File: src/rtl/riscv_v_pkg.sv
// Shared types for the vector mask-logical datapath: the mask register type,
// the mask-logical opcode, the decoded ALU control bundle and its decoder.
package riscv_v_pkg;

    localparam int VLEN      = 32;
    localparam int MASK_OP_W = 3;
    localparam int OPCODE_W  = 7;

    typedef logic [VLEN-1:0] riscv_v_mask_t;

    typedef enum logic [MASK_OP_W-1:0] {
        MASK_AND  = 3'd0,
        MASK_NAND = 3'd1,
        MASK_ANDN = 3'd2,
        MASK_XOR  = 3'd3,
        MASK_OR   = 3'd4,
        MASK_NOR  = 3'd5,
        MASK_ORN  = 3'd6,
        MASK_XNOR = 3'd7
    } riscv_v_mask_op_e;

    typedef struct packed {
        logic is_and;
        logic is_or;
        logic is_xor;
        logic neg_srca;
        logic neg_result;
    } riscv_v_mask_ctrl_t;

    // Exactly one of is_and/is_or/is_xor is set; anything unrecognised
    // degrades to a plain AND so the ALU never sees an empty function select.
    function automatic riscv_v_mask_ctrl_t riscv_v_mask_decode(input riscv_v_mask_op_e op);
        riscv_v_mask_ctrl_t c;
        c = '0;
        case (op)
            MASK_AND:  c.is_and = 1'b1;
            MASK_NAND: begin c.is_and = 1'b1; c.neg_result = 1'b1; end
            MASK_ANDN: begin c.is_and = 1'b1; c.neg_srca   = 1'b1; end
            MASK_XOR:  c.is_xor = 1'b1;
            MASK_XNOR: begin c.is_xor = 1'b1; c.neg_result = 1'b1; end
            MASK_OR:   c.is_or  = 1'b1;
            MASK_NOR:  begin c.is_or  = 1'b1; c.neg_result = 1'b1; end
            MASK_ORN:  begin c.is_or  = 1'b1; c.neg_srca   = 1'b1; end
            default:   c.is_and = 1'b1;
        endcase
        return c;
    endfunction

endpackage

File: src/rtl/riscv_v_mask_ALU_if.sv
// Connection between the mask-logical sequencer (system side) and the mask
// ALU. srca carries vs1, srcb carries vs2; result is combinational in the ALU.
interface riscv_v_mask_ALU_if;
    import riscv_v_pkg::*;

    logic          is_mask;
    logic          is_and;
    logic          is_or;
    logic          is_xor;
    logic          neg_srca;
    logic          neg_result;
    riscv_v_mask_t srca;
    riscv_v_mask_t srcb;
    riscv_v_mask_t result;
`ifdef RISCV_V_INST
    logic [OPCODE_W-1:0] opcode;
`endif

    modport system (
        input  result,
        output is_mask, is_and, is_or, is_xor, neg_srca, neg_result, srca, srcb
`ifdef RISCV_V_INST
        , output opcode
`endif
    );

    modport alu (
        output result,
        input  is_mask, is_and, is_or, is_xor, neg_srca, neg_result, srca, srcb
`ifdef RISCV_V_INST
        , input opcode
`endif
    );

endinterface

File: src/rtl/riscv_v_mask_tail_merge.sv
// Tail-undisturbed merge: bits below vl come from the ALU result, bits at or
// above vl keep the old destination contents. vl larger than the register
// width simply selects the whole result.
module riscv_v_mask_tail_merge #(
    parameter int MASK_W = 32,
    parameter int VL_W   = $clog2(MASK_W) + 1
) (
    input  logic [MASK_W-1:0] result_i,
    input  logic [MASK_W-1:0] old_vd_i,
    input  logic [VL_W-1:0]   vl_i,
    output logic [MASK_W-1:0] data_o
);

    logic [MASK_W-1:0] body;

    // Element i is active when i < vl; comparing against vl directly also
    // covers vl >= MASK_W, so no explicit clamp is needed.
    for (genvar i = 0; i < MASK_W; i++) begin : g_body
        assign body[i] = (vl_i > VL_W'(i));
    end

    assign data_o = (result_i & body) | (old_vd_i & ~body);

endmodule

File: src/rtl/riscv_v_mask_alu_seq.sv
// Two-stage issue/retire sequencer around the vector mask ALU. Stage 1 holds
// the decoded instruction and drives the ALU; stage 2 captures the
// tail-merged result and presents it to writeback.
module riscv_v_mask_alu_seq
    import riscv_v_pkg::*;
#(
    parameter int MASK_W = $bits(riscv_v_mask_t),
    parameter int VD_W   = 5,
    parameter int VL_W   = $clog2(MASK_W) + 1
) (
    input  logic                clk,
    input  logic                rst_n,
    input  logic                flush,
    input  logic                in_valid,
    output logic                in_ready,
    input  riscv_v_mask_op_e    in_op,
    input  logic [MASK_W-1:0]   in_vs1,
    input  logic [MASK_W-1:0]   in_vs2,
    input  logic [MASK_W-1:0]   in_old_vd,
    input  logic [VL_W-1:0]     in_vl,
    input  logic [VD_W-1:0]     in_vd_idx,
`ifdef RISCV_V_INST
    input  logic [OPCODE_W-1:0] in_opcode,
`endif
    output logic                out_valid,
    input  logic                out_ready,
    output logic [VD_W-1:0]     out_vd_idx,
    output logic [MASK_W-1:0]   out_data,
    riscv_v_mask_ALU_if.system  alu_if
);

    logic               s1_valid_q,  s1_valid_d;
    riscv_v_mask_ctrl_t s1_ctrl_q,   s1_ctrl_d;
    logic [MASK_W-1:0]  s1_srca_q,   s1_srca_d;
    logic [MASK_W-1:0]  s1_srcb_q,   s1_srcb_d;
    logic [MASK_W-1:0]  s1_old_vd_q, s1_old_vd_d;
    logic [VL_W-1:0]    s1_vl_q,     s1_vl_d;
    logic [VD_W-1:0]    s1_vd_idx_q, s1_vd_idx_d;
`ifdef RISCV_V_INST
    logic [OPCODE_W-1:0] s1_opcode_q, s1_opcode_d;
`endif

    logic               s2_valid_q,  s2_valid_d;
    logic [MASK_W-1:0]  s2_data_q,   s2_data_d;
    logic [VD_W-1:0]    s2_vd_idx_q, s2_vd_idx_d;

    logic               s1_ready;
    logic               s2_ready;
    logic               in_fire;
    logic               s1_advance;
    logic [MASK_W-1:0]  merged;

    // A stage can take new data when it is empty or its contents move on in
    // the same edge; flush and reset block acceptance outright.
    assign s2_ready   = !s2_valid_q | out_ready;
    assign s1_ready   = !s1_valid_q | s2_ready;
    assign in_ready   = s1_ready & !flush & rst_n;
    assign in_fire    = in_valid & in_ready;
    assign s1_advance = s1_valid_q & s2_ready;

    // Stage 1 next state: load on accept, empty on advance or flush.
    always_comb begin
        // NOTE: every _d starts from its _q so no path leaves a value unassigned and no latch is inferred.
        s1_valid_d  = s1_valid_q;
        s1_ctrl_d   = s1_ctrl_q;
        s1_srca_d   = s1_srca_q;
        s1_srcb_d   = s1_srcb_q;
        s1_old_vd_d = s1_old_vd_q;
        s1_vl_d     = s1_vl_q;
        s1_vd_idx_d = s1_vd_idx_q;
`ifdef RISCV_V_INST
        s1_opcode_d = s1_opcode_q;
`endif
        if (flush) begin
            s1_valid_d = 1'b0;
        end else if (in_fire) begin
            s1_valid_d  = 1'b1;
            s1_ctrl_d   = riscv_v_mask_decode(in_op);
            s1_srca_d   = in_vs1;
            s1_srcb_d   = in_vs2;
            s1_old_vd_d = in_old_vd;
            s1_vl_d     = in_vl;
            s1_vd_idx_d = in_vd_idx;
`ifdef RISCV_V_INST
            s1_opcode_d = in_opcode;
`endif
        end else if (s1_advance) begin
            s1_valid_d = 1'b0;
        end
        // An idle ALU sees all-zero controls.
        if (!s1_valid_d) begin
            s1_ctrl_d = '0;
        end
    end

    // Stage 2 next state: capture the merged result, release on writeback.
    always_comb begin
        s2_valid_d  = s2_valid_q;
        s2_data_d   = s2_data_q;
        s2_vd_idx_d = s2_vd_idx_q;
        if (flush) begin
            s2_valid_d = 1'b0;
        end else if (s1_advance) begin
            s2_valid_d  = 1'b1;
            s2_data_d   = merged;
            s2_vd_idx_d = s1_vd_idx_q;
        end else if (out_ready) begin
            s2_valid_d = 1'b0;
        end
    end

    // Pipeline registers with synchronous active-low reset.
    always_ff @(posedge clk) begin
        // NOTE: non-blocking assignments so every register samples pre-edge values.
        if (!rst_n) begin
            s1_valid_q  <= 1'b0;
            s1_ctrl_q   <= '0;
            s1_srca_q   <= '0;
            s1_srcb_q   <= '0;
            s1_old_vd_q <= '0;
            s1_vl_q     <= '0;
            s1_vd_idx_q <= '0;
`ifdef RISCV_V_INST
            s1_opcode_q <= '0;
`endif
            s2_valid_q  <= 1'b0;
            s2_data_q   <= '0;
            s2_vd_idx_q <= '0;
        end else begin
            s1_valid_q  <= s1_valid_d;
            s1_ctrl_q   <= s1_ctrl_d;
            s1_srca_q   <= s1_srca_d;
            s1_srcb_q   <= s1_srcb_d;
            s1_old_vd_q <= s1_old_vd_d;
            s1_vl_q     <= s1_vl_d;
            s1_vd_idx_q <= s1_vd_idx_d;
`ifdef RISCV_V_INST
            s1_opcode_q <= s1_opcode_d;
`endif
            s2_valid_q  <= s2_valid_d;
            s2_data_q   <= s2_data_d;
            s2_vd_idx_q <= s2_vd_idx_d;
        end
    end

    assign alu_if.is_mask    = s1_valid_q;
    assign alu_if.is_and     = s1_ctrl_q.is_and;
    assign alu_if.is_or      = s1_ctrl_q.is_or;
    assign alu_if.is_xor     = s1_ctrl_q.is_xor;
    assign alu_if.neg_srca   = s1_ctrl_q.neg_srca;
    assign alu_if.neg_result = s1_ctrl_q.neg_result;
    assign alu_if.srca       = s1_srca_q;
    assign alu_if.srcb       = s1_srcb_q;
`ifdef RISCV_V_INST
    assign alu_if.opcode     = s1_opcode_q;
`endif

    riscv_v_mask_tail_merge #(
        .MASK_W (MASK_W),
        .VL_W   (VL_W)
    ) u_tail_merge (
        .result_i (alu_if.result),
        .old_vd_i (s1_old_vd_q),
        .vl_i     (s1_vl_q),
        .data_o   (merged)
    );

    assign out_valid  = s2_valid_q;
    assign out_data   = s2_data_q;
    assign out_vd_idx = s2_vd_idx_q;

endmodule

File: src/flat_wrapper.sv
// flat-port wrapper written by rule: the top's interface ports become plain ports
module riscv_v_mask_alu_seq_flat import riscv_v_pkg::*;
#(
    parameter int MASK_W = $bits(riscv_v_mask_t),
    parameter int VD_W   = 5,
    parameter int VL_W   = $clog2(MASK_W) + 1
)
  (clk, rst_n, flush, in_valid, in_ready, in_op, in_vs1, in_vs2, in_old_vd, in_vl, in_vd_idx, out_valid, out_ready, out_vd_idx, out_data, alu_if_result, alu_if_is_mask, alu_if_is_and, alu_if_is_or, alu_if_is_xor, alu_if_neg_srca, alu_if_neg_result, alu_if_srca, alu_if_srcb);
  riscv_v_mask_ALU_if alu_if_i ();
  input  logic clk;
  input  logic rst_n;
  input  logic flush;
  input  logic in_valid;
  output logic in_ready;
  input  riscv_v_mask_op_e in_op;
  input  logic [MASK_W-1:0] in_vs1;
  input  logic [MASK_W-1:0] in_vs2;
  input  logic [MASK_W-1:0] in_old_vd;
  input  logic [VL_W-1:0] in_vl;
  input  logic [VD_W-1:0] in_vd_idx;
  output logic out_valid;
  input  logic out_ready;
  output logic [VD_W-1:0] out_vd_idx;
  output logic [MASK_W-1:0] out_data;
  input wire logic [$bits(alu_if_i.result)-1:0] alu_if_result;
  output wire logic [$bits(alu_if_i.is_mask)-1:0] alu_if_is_mask;
  output wire logic [$bits(alu_if_i.is_and)-1:0] alu_if_is_and;
  output wire logic [$bits(alu_if_i.is_or)-1:0] alu_if_is_or;
  output wire logic [$bits(alu_if_i.is_xor)-1:0] alu_if_is_xor;
  output wire logic [$bits(alu_if_i.neg_srca)-1:0] alu_if_neg_srca;
  output wire logic [$bits(alu_if_i.neg_result)-1:0] alu_if_neg_result;
  output wire logic [$bits(alu_if_i.srca)-1:0] alu_if_srca;
  output wire logic [$bits(alu_if_i.srcb)-1:0] alu_if_srcb;
  assign alu_if_i.result = alu_if_result;
  assign alu_if_is_mask = alu_if_i.is_mask;
  assign alu_if_is_and = alu_if_i.is_and;
  assign alu_if_is_or = alu_if_i.is_or;
  assign alu_if_is_xor = alu_if_i.is_xor;
  assign alu_if_neg_srca = alu_if_i.neg_srca;
  assign alu_if_neg_result = alu_if_i.neg_result;
  assign alu_if_srca = alu_if_i.srca;
  assign alu_if_srcb = alu_if_i.srcb;
  riscv_v_mask_alu_seq #(.MASK_W(MASK_W), .VD_W(VD_W), .VL_W(VL_W)) u_core (.clk(clk), .rst_n(rst_n), .flush(flush), .in_valid(in_valid), .in_ready(in_ready), .in_op(in_op), .in_vs1(in_vs1), .in_vs2(in_vs2), .in_old_vd(in_old_vd), .in_vl(in_vl), .in_vd_idx(in_vd_idx), .out_valid(out_valid), .out_ready(out_ready), .out_vd_idx(out_vd_idx), .out_data(out_data), .alu_if(alu_if_i));
endmodule
File: config.mk
export PLATFORM = ihp-sg13g2
export DESIGN_NAME = riscv_v_mask_alu_seq_flat
export DESIGN_NICKNAME = d
export VERILOG_FILES = /design/src/rtl/riscv_v_pkg.sv /design/src/rtl/riscv_v_mask_ALU_if.sv /design/src/rtl/riscv_v_mask_tail_merge.sv /design/src/rtl/riscv_v_mask_alu_seq.sv /design/src/flat_wrapper.sv
export SDC_FILE = /design/constraint.sdc
export NUM_CORES = 1
export LEC_CHECK = 0
export ABC_AREA = 0
export BUFFER_PORTS_ARGS = -buffer_cell sg13g2_buf_4
export CORE_MARGIN = 20
export CORE_UTILIZATION = 52
export DETAILED_ROUTE_END_ITERATION = 12
export HOLD_SLACK_MARGIN = 0.1
export PLACE_DENSITY = 0.78
export SLEW_MARGIN = 0
export SYNTH_ARGS = -nofsm -noshare
export SYNTH_HDL_FRONTEND = slang
export SYNTH_SLANG_ARGS = --single-unit
export TNS_END_PERCENT = 50
File: constraint.sdc
create_clock -name clk -period 1.1 [get_ports clk]
set_input_delay 0.055 -clock clk [delete_from_list [all_inputs] [get_ports clk]]
set_output_delay 0.055 -clock clk [all_outputs]
set_load 0.005 [all_outputs]
# --- Word level (Yosys, flattened, before mapping) ---
# Index checks and enable logic that the tools add are counted.
word_totals:
  reg_bits: 151
  latchBits: 0
  ramBits: 0
  mem_bits_ro: 0
  inputBits: 147
  output_inout_bits: 109
  elab_cells: 89
  memories: 0
op_classes:
  add_sub_neg: 0
  multipliers: 0
  n_div: 0
  n_lt_le_gt_ge: 32
  n_eq_ne: 7
  shifts: 0
  muxes: 10
  bitwise_logic: 12
  reduce_logical: 14
ops:
  columns: ["operator", "count"]
  rows:
  - ["> comparator 6 x 5 -> 1 bit (second input constant)", 16]
  - ["bitwise AND 32 bit", 2]
  - ["> comparator 6 x 4 -> 1 bit (second input constant)", 8]
  - ["NOT 32 bit", 1]
  - ["bitwise OR 32 bit", 1]
  - ["> comparator 6 x 3 -> 1 bit (second input constant)", 4]
  - ["equality test 3 bit (second input constant)", 4]
  - ["> comparator 6 x 1 -> 1 bit (second input constant)", 2]
  - ["> comparator 6 x 2 -> 1 bit (second input constant)", 2]
  - ["two-way mux 1 bit", 10]
  - ["OR reduction 3 bit", 3]
  - ["equality test 3 x 2 -> 1 bit (second input constant)", 2]
  - ["AND reduction 2 bit", 3]
  - ["OR reduction 2 bit", 3]
  - ["bitwise AND 1 bit", 4]
  - ["equality test 3 x 1 -> 1 bit (second input constant)", 1]
  - ["zero test 1 bit", 3]
  - ["zero test 3 bit", 1]
  - ["NOT 1 bit", 2]
  - ["bitwise OR 1 bit", 2]
  - ["nonzero test 2 bit", 1]

# --- Logic depth before layout (Yosys ltp) ---
# Gate-level depths: netlist of the first run.
logic_depth:
  ltp_word: 9
  ltp_mapped: 8
  ltp_nobuf: 4

# --- Hierarchy ---
# A second synthesis of the first run with hierarchy kept.
hier_totals:
  hier_cells: 638
  area_unflattened_um2: 13535.4
modules_own_cells:
  columns: ["module", "instances", "cells_each", "area_per_inst_um2"]
  rows:
  - ["riscv_v_mask_alu_seq", 1, 555, 12475.8]
  - ["riscv_v_mask_tail_merge", 1, 83, 1059.6]

# --- Least setup slack after synthesis of the first run ---
# No wires, ideal clock.
synth_path:
  path_kind: "flip-flop to flip-flop"
  from: "register u_core.s2_valid_q, in the netlist u_core.out_valid"
  to: "register u_core.s1_vl_q[5]"
  arrival_time_ns: 0.790
  required_ns: 0.972
  path_slack_ns: 0.181
  stages_incl_launch_ff: 8
  path_buffers: 3
  period_less_slack_ns: 0.919
  cell_sequence: "dfrbpq_1 > nand3b_1 > nand3_1 > buf_2 > buf_8 > buf_8 > nand2_1 > a21oi_2"
synth_via:
  elab_chain_cells: 7
synth_lines:
  columns: ["item", "line_no", "source"]
  rows:
  - ["from (decl)", "riscv_v_mask_alu_seq.sv:43", "logic s2_valid_q, s2_valid_d;"]
  - ["from (signal assigned)", "riscv_v_mask_alu_seq.sv:140", "s2_valid_q <= s2_valid_d;"]
  - ["zero test 1 bit", "riscv_v_mask_alu_seq.sv:55", "assign s2_ready = !s2_valid_q | out_ready;"]
  - ["bitwise OR 1 bit", "riscv_v_mask_alu_seq.sv:55", null]
  - ["bitwise OR 1 bit", "riscv_v_mask_alu_seq.sv:56", "assign s1_ready = !s1_valid_q | s2_ready;"]
  - ["bitwise AND 1 bit (2 in series)", "riscv_v_mask_alu_seq.sv:57", "assign in_ready = s1_ready & !flush & rst_n;"]
  - ["bitwise AND 1 bit", "riscv_v_mask_alu_seq.sv:58", "assign in_fire = in_valid & in_ready;"]
  - ["AND reduction 2 bit (no line)", null, null]
  - ["to (signal assigned)", "riscv_v_mask_alu_seq.sv:135", "s1_vl_q <= s1_vl_d;"]
  - ["to (decl)", "riscv_v_mask_alu_seq.sv:37", "logic [VL_W-1:0] s1_vl_q, s1_vl_d;"]
# No other way between the ends.
# A chain may end at the register's enable or synchronous reset.

# --- Worst setup path in the final report of the first run ---
layout_path:
  from: "register u_core.s2_valid_q, in the netlist u_core.out_valid"
  to: "register u_core.s2_data_q[9], in the netlist u_core.out_data[9]"
layout_via:
  elab_chain_cells: 4
layout_lines:
  columns: ["item", "line_no", "source"]
  rows:
  - ["zero test 1 bit", "riscv_v_mask_alu_seq.sv:55", null]
  - ["bitwise OR 1 bit", "riscv_v_mask_alu_seq.sv:55", null]
  - ["bitwise AND 1 bit", "riscv_v_mask_alu_seq.sv:59", "assign s1_advance = s1_valid_q & s2_ready;"]
  - ["AND reduction 2 bit (no line)", null, null]
  - ["to (signal assigned)", "riscv_v_mask_alu_seq.sv:141", "s2_data_q <= s2_data_d;"]
  - ["to (decl)", "riscv_v_mask_alu_seq.sv:44", "logic [MASK_W-1:0] s2_data_q, s2_data_d;"]
# No other way between the ends.

==> results_dict.tcl, run 1 <==
set metrics [dict create \
    wire_per_inst_um 30.92 \
    critical_path.max_stage_delay_ns 0.20 \
    num_antenna_cells 0 \
    cts_tree "done" \
    die_w_um 205.2 \
    drv_cap 0 \
    timing.critical_path.cells "buf_1 -> nand2b_1 -> and2_2 -> buf_8 -> buf_2 -> o21ai_1 -> a21oi_1" \
    setup_viol 9 \
    hold_violations 0 \
    design_area_um2 23840 \
    drc 0 \
    regArea_um2 7403 \
    layout_common_cells "267 x buf_4, 151 x tiehi, 148 x dfrbpq_1" \
    ys_warn_count 1 \
    fin_crit_ns 1.148 \
    firstDrtPassIters 5 \
    io_pins 256 \
    timing.slew.headroom_pct 90.19 \
    tightest_slew_ns 0.2459 \
    multi_input_area_um2 5666 \
    ys_types 31 \
    fp.dieH_um 205.2 \
    cp.buffers_inverters 3 \
    io_buffers 255 \
    clk_latency_ns 0.38 \
    grt_max_degree 17 \
    nFillCells 629 \
    drtAntennaViolNets 0 \
    initialDrtViolationCount 706 \
    fin_util_pct 91.21 \
    worstPathArrival_ns 1.39 \
    slowest_stage "dfrbpq_1" \
    finClkSkew_ns 0.008590 \
    die_area_um2 42100 \
    critPathTopFamily "buffers and inverters" \
    clock_sinks 151 \
    vias_per_cell 5.635 \
    cts.clk_slew.worst_paths_ns 0.03 \
    grt_pass1_vias 8226 \
    worst_setup_path_end_kind "flop" \
    dp_hpwl_um 27910 \
    postSynthCellCount 787 \
    power_density_nw_per_um2 658.5 \
    ys_ff_latch 151 \
    drt-total-wl_um 45210 \
    finalCritPeriodShare_pct 104.3 \
    max_clock_freq_mhz 871.2 \
    area_growth_syn_to_layout_pct 68.02 \
    place_congestion 0.5761 \
    gr-total-overflow 0 \
    violations "max-fanout violations, negative setup slack" \
    required_ns 1.34 \
    num_rows 42 \
    nets 1602 \
    core_um2 26140 \
    clk_path_buf_depth 3 \
    cts_buffers 49 \
    cp_max_fo 8 \
    initial_core_util_pct 54.28 \
    htree_levels 5 \
    hp-class "in -> reg" \
    drive_above_1_share_pct 41.52 \
    rsz0062_at_grt "yes" \
    peakVddDrop_uv 10590 \
    cts-root-buf "buf_8" \
    grt_usage_pct 12.90 \
    yosysSeqAreaShare_pct 52.14 \
    critical_path_class "reg -> reg" \
    num_vias 8238 \
    p_leak_nw 446.3 \
    drv_fanout 1 \
    outcome "complete, but fails checks" \
    grt_pass1_wl_um 61320 \
    crit_path_start_kind "flop" \
    tap-cell-count 0 \
    maxSlewViolCount 0 \
    syn_avg_cell_area_um2 18.03 \
    antenna_found_initial 0 \
    syn_area_um2 14190 \
    place_area_um2 19130 \
    layout_commonest_cell "buf_4" \
    fin_ws_ns -0.04780 \
]
cell type report:
type / instances / area share [%]
flip-flops and latches: 151 / 31.05
repair buffers: 530 / 33.18
inverters: 39 / 0.8905
tie cells: 151 / 4.597
clock buffers: 49 / 6.309
clock inverters: 9 / 0.2055
multi-input cells: 533 / 23.77
cells in the mapped netlist (all sizes together):
master,count,area (um^2)
a21oi,160,1941
tiehi,1,7.258
and3,6,76.20
nor2b,8,79.83
nand2,236,2039
or4,1,14.52
mux2,21,381.0
inv,39,212.3
and2,8,72.58
o21ai,37,335.7
nor3,9,88.91
a21o,1,12.70
dfrbpq,151,7397
nand2b,5,45.36
nand3b,8,101.6
or2,5,45.36
and4,1,14.52
nand3,10,90.72
buf,63,1087
nand4,2,21.77
nor2,12,87.09
or3,2,25.40
nor4,1,10.89
through the flow:
step | setup TNS [ns] | setup slack, ns | power [W] | hold slack (ns) | instances
detailed placement | -0.2227 | -0.04252 | 0.008852 | 0.2188 | 1239
global route | -5.145 | -0.1174 | 0.01605 | 0.1987 | 1462
global placement | 0 | 0.03034 | 0.008833 | 0.2173 | 1239
finish | -0.2196 | -0.04780 | 0.01570 | 0.2113 | 1462
floorplan | 0 | 0.1813 | 0.008276 | 0.1542 | 937
CTS | -0.01201 | -0.005480 | 0.01544 | 0.1791 | 1446
worst min-delay path: stages:
cell and delay [ns]:
buf_4 0.07, nor2b_2 0.10, and3_2 0.13, buf_8 0.10, nand2_1 0.04, a21oi_1 0.05
path summary, 6_finish.rpt:
kind / start / slack, ns / cells after the start / endpoint
worst max-delay path: u_core.out_valid$_SDFFE_PP0P_ / -0.05 / 7 / u_core.out_data[9]$_SDFFE_PN0P_
worst min-delay path: rst_n / 0.21 / 6 / u_core.alu_if.srca[28]$_SDFFE_PN0P_
worst max register to register: u_core.out_valid$_SDFFE_PP0P_ / -0.05 / 7 / u_core.out_data[9]$_SDFFE_PN0P_
worst min register to register: u_core.s1_vd_idx_q[0]$_SDFFE_PN0P_ / 0.29 / 2 / u_core.out_vd_idx[0]$_SDFFE_PN0P_
flip-flops by register name (all words and copies together) (netlist names), 5 cells and up:
register / flops
u_core.out_data: 32
u_core.s1_vd_idx_q: 5
u_core.out_vd_idx: 5
u_core.alu_if.srca: 32
u_core.alu_if.srcb: 32
u_core.s1_old_vd_q: 32
u_core.s1_vl_q: 6
per-layer routing:
layer / track usage, % / vias to the layer above / wire, um
Metal5: 0 / - / 1
Metal4: 0.9034 / 2 / 3003
Metal3: 18.20 / 367 / 17440
Metal2: 34.49 / 3970 / 24760
Metal1: - / 3899 / -
power breakdown:
| part | internal (W) | switching [W] | total [W] |
|---|---|---|---|
| Combinational | 0.000941 | 0.000668 | 0.00161 |
| Sequential | 0.00765 | 0.0000770 | 0.00772 |
| Clock | 0.00434 | 0.00203 | 0.00637 |
logic make-up (layout without fill, tap and decap cells):
group                  after synthesis  count (layout)  synth area share, %
AOI/OAI and AO/OA                  198             198                16.14
buffers and inverters              102             627                9.156
DFF                                151             151                52.14
muxes                               21              21                2.685
other                                1             151              0.05115
and+or+nand+nor                    314             314                19.83
repair_timing:
action	4_1_cts	5_1_grt
gates cloned	0	0
pin swaps	1	23
endpoints found under the hold margin	146	0
setup buffers	2	16
gates resized for setup	5	96
hold buffers	147	0
setup endpoints to repair	42	146
(Power assumes the default switching activity.)
==> run 2: changes to the inputs <==
--- a/config.mk
+++ b/config.mk
@@ -7,11 +7,13 @@
 export LEC_CHECK = 0
 export ABC_AREA = 0
 export BUFFER_PORTS_ARGS = -buffer_cell sg13g2_buf_4
+export CELL_PAD_IN_SITES_DETAIL_PLACEMENT = 0
+export CELL_PAD_IN_SITES_GLOBAL_PLACEMENT = 2
 export CORE_MARGIN = 20
-export CORE_UTILIZATION = 52
+export CORE_UTILIZATION = 37
 export DETAILED_ROUTE_END_ITERATION = 12
 export HOLD_SLACK_MARGIN = 0.1
-export PLACE_DENSITY = 0.78
+export PLACE_DENSITY = 0.84
 export SLEW_MARGIN = 0
 export SYNTH_ARGS = -nofsm -noshare
 export SYNTH_HDL_FRONTEND = slang
==> constraint.sdc (replaced) <==
create_clock -name clk -period 1.32 [get_ports clk]
set_input_delay 0.066 -clock clk [delete_from_list [all_inputs] [get_ports clk]]
set_output_delay 0.066 -clock clk [all_outputs]
set_load 0.005 [all_outputs]
==> results_dict.tcl, run 2 (synthesis results as in run 1) <==
set metrics [dict create \
    antenna_found_initial 0 \
    critical_path_class "in -> reg" \
    initial_core_util_pct 37.67 \
    drv_cap 0 \
    crit_path_start_kind "primary input" \
    core_um2 37660 \
    cp.buffers_inverters 4 \
    worst_setup_path_end_kind "flop" \
    r2r_cells 6 \
    cts_buffers 49 \
    hp-start "out_ready" \
    area_growth_syn_to_layout_pct 61.42 \
    place_area_um2 18860 \
    reg2reg_from "u_core.alu_if.is_mask$_SDFF_PN0_" \
    layout_common_cells "261 x buf_4, 152 x dlygate4sd3_1, 151 x dfrbpq_1, 151 x tiehi, 146 x nand2_1" \
    max_clock_freq_mhz 780.3 \
    die_w_um 235.8 \
    design_area_um2 22900 \
    dp_hpwl_um 28530 \
    num_antenna_cells 0 \
    fin_crit_ns 1.282 \
    hp-class "in -> reg" \
    die_area_um2 55610 \
    grt_pass1_vias 7785 \
    peakVddDrop_uv 11290 \
    required_ns 1.57 \
    layout_commonest_cell "buf_4" \
    io_buffers 255 \
    num_rows 51 \
    top_layer "Metal4" \
    fp.dieH_um 235.8 \
    violations "max-fanout violations" \
    cts_tree "done" \
    wire_per_inst_um 25.40 \
    finalPower_w 0.01283 \
    slowest_stage "dlygate4sd3_1" \
    critPathTopFamily "buffers and inverters" \
    firstDrtPassIters 4 \
    drive_above_1_share_pct 36.42 \
    nets 1576 \
    tns_ns 0 \
    cts-root-buf "buf_8" \
    vias_per_cell 4.872 \
    postCtsSetupRepairBufs 0 \
    timing.slew.headroom_pct 88.73 \
    hold_slack_ns 0.1322 \
    drv_fanout 1 \
    io_pins 256 \
    drtAntennaViolNets 0 \
    htree_levels 5 \
    power_density_nw_per_um2 560.1 \
    initialDrtViolationCount 264 \
    critical_path.max_stage_delay_ns 0.40 \
    tightest_slew_ns 0.2825 \
    grt_max_degree 17 \
    timing.critical_path.cells "dlygate4sd3_1 -> buf_4 -> nor2b_2 -> and3_1 -> buf_8 -> nand2_2 -> dlygate4sd3_1 -> a21oi_2" \
    wl_metal4_um 486 \
    cts.clk_slew.worst_paths_ns 0.03 \
    grt_usage_pct 8.678 \
    wl_metal3_um 16040 \
    finClkSkew_ns 0.005410 \
    crit_cells 8 \
    drc 0 \
    worstPathArrival_ns 1.53 \
    num_vias 6996 \
    hold_violations 0 \
    clock_sinks 151 \
    crit_start "rst_n" \
    tap-cell-count 0 \
    cp_common_cell "dlygate4sd3_1" \
    grt_pass1_wl_um 54650 \
    finalCritPeriodShare_pct 97.09 \
    clk_path_buf_depth 3 \
    whs_path_depth 5 \
    maxSlewViolCount 0 \
    place_congestion 0.5635 \
    p_leak_nw 1124 \
    cp_max_fo 7 \
    gr-total-overflow 0 \
    outcome "complete, but fails checks" \
    clk_latency_ns 0.37 \
    setup_viol 0 \
    drt-total-wl_um 36480 \
    wl_metal2_um 19950 \
    rsz0062_at_grt "no" \
]
## run 2: changes by cell type in the layout (fill, tap and decap cells not counted), moves of 10 or more
cell     delta
buf_2      -10
buf_8      -10
nand2_1    +31
buf_16     -10
nand2_2    -31
## run 2: path summary, 6_finish.rpt
path	slack (ns)	to
min	0.13	u_core.out_data[18]$_SDFFE_PN0P_
min reg2reg	0.29	u_core.out_vd_idx[3]$_SDFFE_PN0P_
max reg2reg	0.08	u_core.s1_vl_q[4]$_SDFFE_PN0P_
max	0.04	u_core.s1_vl_q[4]$_SDFFE_PN0P_
## run 2: timing repair
item | in CTS | in global routing
setup endpoints to repair | 0 | 17
resized for setup | 0 | 4
endpoints found under the hold margin | 146 | 0
hold buffers | 152 | 0
## run 2: area by class of cell
class                   instances  area (um^2)
fillers                      1989        14760
clock buffers                  49         1504
clock inverters                 9        48.99
multi-input cells             533         5485
flip-flops and latches        151         7397
repair buffers                504         7160
tie cells                     151         1096
inverters                      39        212.3
## run 2: worst reg2reg max path, stage by stage (launching register included)
cell and delay [ns]:
dfrbpq_1 0.21, nand3b_1 0.16, and3_1 0.17, buf_8 0.11
nand2_2 0.04, dlygate4sd3_1 0.38, a21oi_2 0.05
## run 2: layer usage
layer	vias up	GRT usage (%)
Metal1	3845	-
Metal2	3097	21.78
Metal3	54	13.78
Metal4	0	0
Metal5	-	0
## run 2: metrics by stage
stage | utilization [%] | worst slack, ns | instances
after global routing | 60.81 | 0.01308 | 1436
after CTS | 60.79 | 0.06938 | 1436
after global placement | 50.08 | 0.1498 | 1226
final | 60.81 | 0.03843 | 1436
after detailed placement | 50.08 | 0.09957 | 1226
after floorplan | - | 0.4013 | 937
## run 2: power breakdown
part	switching, W	internal, W
clock	0.00162	0.00361
sequential	0.0000506	0.00637
combinational	0.000466	0.000707
total	0.00214	0.0107
==> run 3: changes to the inputs <==
--- a/config.mk
+++ b/config.mk
@@ -11,9 +11,11 @@
 export CELL_PAD_IN_SITES_GLOBAL_PLACEMENT = 2
 export CORE_MARGIN = 20
 export CORE_UTILIZATION = 37
+export CTS_CLUSTER_SIZE = 5
 export DETAILED_ROUTE_END_ITERATION = 12
 export HOLD_SLACK_MARGIN = 0.1
 export PLACE_DENSITY = 0.84
+export REMOVE_ABC_BUFFERS = 1
 export SLEW_MARGIN = 0
 export SYNTH_ARGS = -nofsm -noshare
 export SYNTH_HDL_FRONTEND = slang
==> results_dict.tcl, run 3 (synthesis results as in run 1) <==
set metrics [dict create \
    wl_metal3_um 17660 \
    num_vias 6917 \
    tap-cell-count 0 \
    cp_max_fo 4 \
    crit_path_start_kind "primary input" \
    cp_common_cell "dlygate4sd3_1" \
    critical_path.max_stage_delay_ns 0.40 \
    r2r_cells 6 \
    wl_metal4_um 198 \
    fin_util_pct 60.98 \
    regArea_um2 7397 \
    nets 1583 \
    grt_pass1_wl_um 56250 \
    drtAntennaViolNets 0 \
    outcome "complete, but fails checks" \
    layout_commonest_cell "buf_4" \
    r2r_slack_ns 0.07 \
    maxSlewViolCount 0 \
    drt-total-wl_um 36930 \
    layout_common_cells "264 x buf_4, 151 x dlygate4sd3_1, 151 x dfrbpq_1, 151 x tiehi, 146 x nand2_1" \
    fin_ws_ns 0.06670 \
    grt_max_degree 17 \
    critical_path_class "in -> reg" \
    initial_core_util_pct 37.67 \
    preCtsSetupSlack_ns 0.1597 \
    timing.critical_path.cells "dlygate4sd3_1 -> buf_4 -> nor2b_2 -> dlygate4sd3_1 -> o21ai_1 -> dlygate4sd3_1 -> inv_1" \
    finClkSkew_ns 0.005605 \
    num_rows 51 \
    tightest_slew_ns 0.2951 \
    timing.slew.headroom_pct 88.23 \
    clk_latency_ns 0.37 \
    fp.dieH_um 235.8 \
    antenna_found_initial 0 \
    die_area_um2 55610 \
    grt_pass1_vias 7996 \
    slowest_stage "dlygate4sd3_1" \
    hold_violations 0 \
    cts.clk_slew.worst_paths_ns 0.03 \
    wire_per_inst_um 25.59 \
    nFillCells 1949 \
    min_to "u_core.out_data[12]$_SDFFE_PN0P_" \
    cts_tree "done" \
    die_w_um 235.8 \
    required_ns 1.57 \
    placed_cells 1233 \
    setup_viol 0 \
    p_leak_nw 1128 \
    grt_usage_pct 8.946 \
    clock_sinks 151 \
    finalCritPeriodShare_pct 94.95 \
    hp-class "in -> reg" \
    peakVddDrop_uv 12170 \
    initialDrtViolationCount 203 \
    wl_metal2_um 19070 \
    drv_fanout 1 \
    worst_setup_path_end_kind "flop" \
    whs_path_depth 5 \
    cts-root-buf "buf_8" \
    cts_buffers 49 \
    clk_path_buf_depth 3 \
    vias_per_cell 4.793 \
    place_congestion 0.5970 \
    power_density_nw_per_um2 559.3 \
    worstPathArrival_ns 1.51 \
    io_buffers 255 \
    drv_cap 0 \
    instances_no_fill 1443 \
    htree_levels 5 \
    hp-start "out_ready" \
    drc 0 \
    multi_input_area_um2 5485 \
    gr-total-overflow 0 \
    reg2reg_from "u_core.alu_if.is_mask$_SDFF_PN0_" \
    tns_ns 0 \
    drive_above_1_share_pct 36.38 \
    max_clock_freq_mhz 797.9 \
    area_growth_syn_to_layout_pct 61.85 \
    io_pins 256 \
    top_layer "Metal4" \
    violations "max-fanout violations" \
    firstDrtPassIters 4 \
    dp_hpwl_um 28950 \
    fin_crit_ns 1.253 \
    core_um2 37660 \
    num_antenna_cells 0 \
    r2r_end "u_core.s1_old_vd_q[11]$_SDFFE_PN0P_" \
]
==> run 3: stage by stage <==
stage / cell area (um^2) / power, W / hold slack (ns)
after floorplan: 14190 / 0.006849 / 0.1531
after global placement: 18940 / 0.007367 / 0.2295
after detailed placement: 18940 / 0.007371 / 0.2312
after CTS: 22960 / 0.01294 / 0.1477
after global routing: 22960 / 0.01329 / 0.1806
final: 22960 / 0.01285 / 0.1687
==> run 3: how the worst max path moves through the flow <==
stage / startpoint / end / slack, ns
finish: rst_n / u_core.out_valid$_SDFFE_PP0P_ / 0.07
global route: u_core.alu_if.is_mask$_SDFF_PN0_ / u_core.s1_old_vd_q[11]$_SDFFE_PN0P_ / -0.0008
CTS: u_core.out_valid$_SDFFE_PP0P_ / u_core.s1_old_vd_q[11]$_SDFFE_PN0P_ / 0.07
detailed placement: u_core.out_valid$_SDFFE_PP0P_ / u_core.alu_if.srca[0]$_SDFFE_PN0P_ / 0.16
global placement: u_core.out_valid$_SDFFE_PP0P_ / u_core.alu_if.srca[12]$_SDFFE_PN0P_ / 0.17
floorplan: u_core.out_valid$_SDFFE_PP0P_ / u_core.alu_if.srca[0]$_SDFFE_PN0P_ / -1.48
==> run 3: what timing repair did <==
item	CTS	global route
setup buffers	0	1
hold buffers	151	0
resized for setup	0	0
endpoints found under the hold margin	146	0
endpoints found under the setup margin	0	1
==> run 3: final cells by class <==
| cell class | instances | area share, % |
|---|---|---|
| Sequential cell | 151 | 32.21 |
| Timing Repair Buffer | 511 | 31.44 |
| Multi-Input combinational cell | 533 | 23.88 |
| Clock buffer | 49 | 6.550 |
| Tie cell | 151 | 4.772 |
| Inverter | 39 | 0.9244 |
| Clock inverter | 9 | 0.2133 |
==> run 3: routing by layer <==
metal | GRT usage, % | vias up
Metal5 | 0 | -
Metal4 | 0 | 0
Metal3 | 15.38 | 31
Metal2 | 20.96 | 3029
Metal1 | - | 3857
==> run 3: worst max-delay path, delay by kind of cell <==
| family | cells | cell delay, ns |
|---|---|---|
| AND/OR/NAND/NOR | 1 | 0.12 |
| buffers and inverters | 5 | 1.27 |
| AO/OA/AOI/OAI | 1 | 0.05 |
==> run 3: power breakdown <==
part | switching [W] | total, W | internal (W)
combinational | 0.000470 | 0.00118 | 0.000715
clock | 0.00163 | 0.00524 | 0.00361
sequential | 0.0000522 | 0.00642 | 0.00637
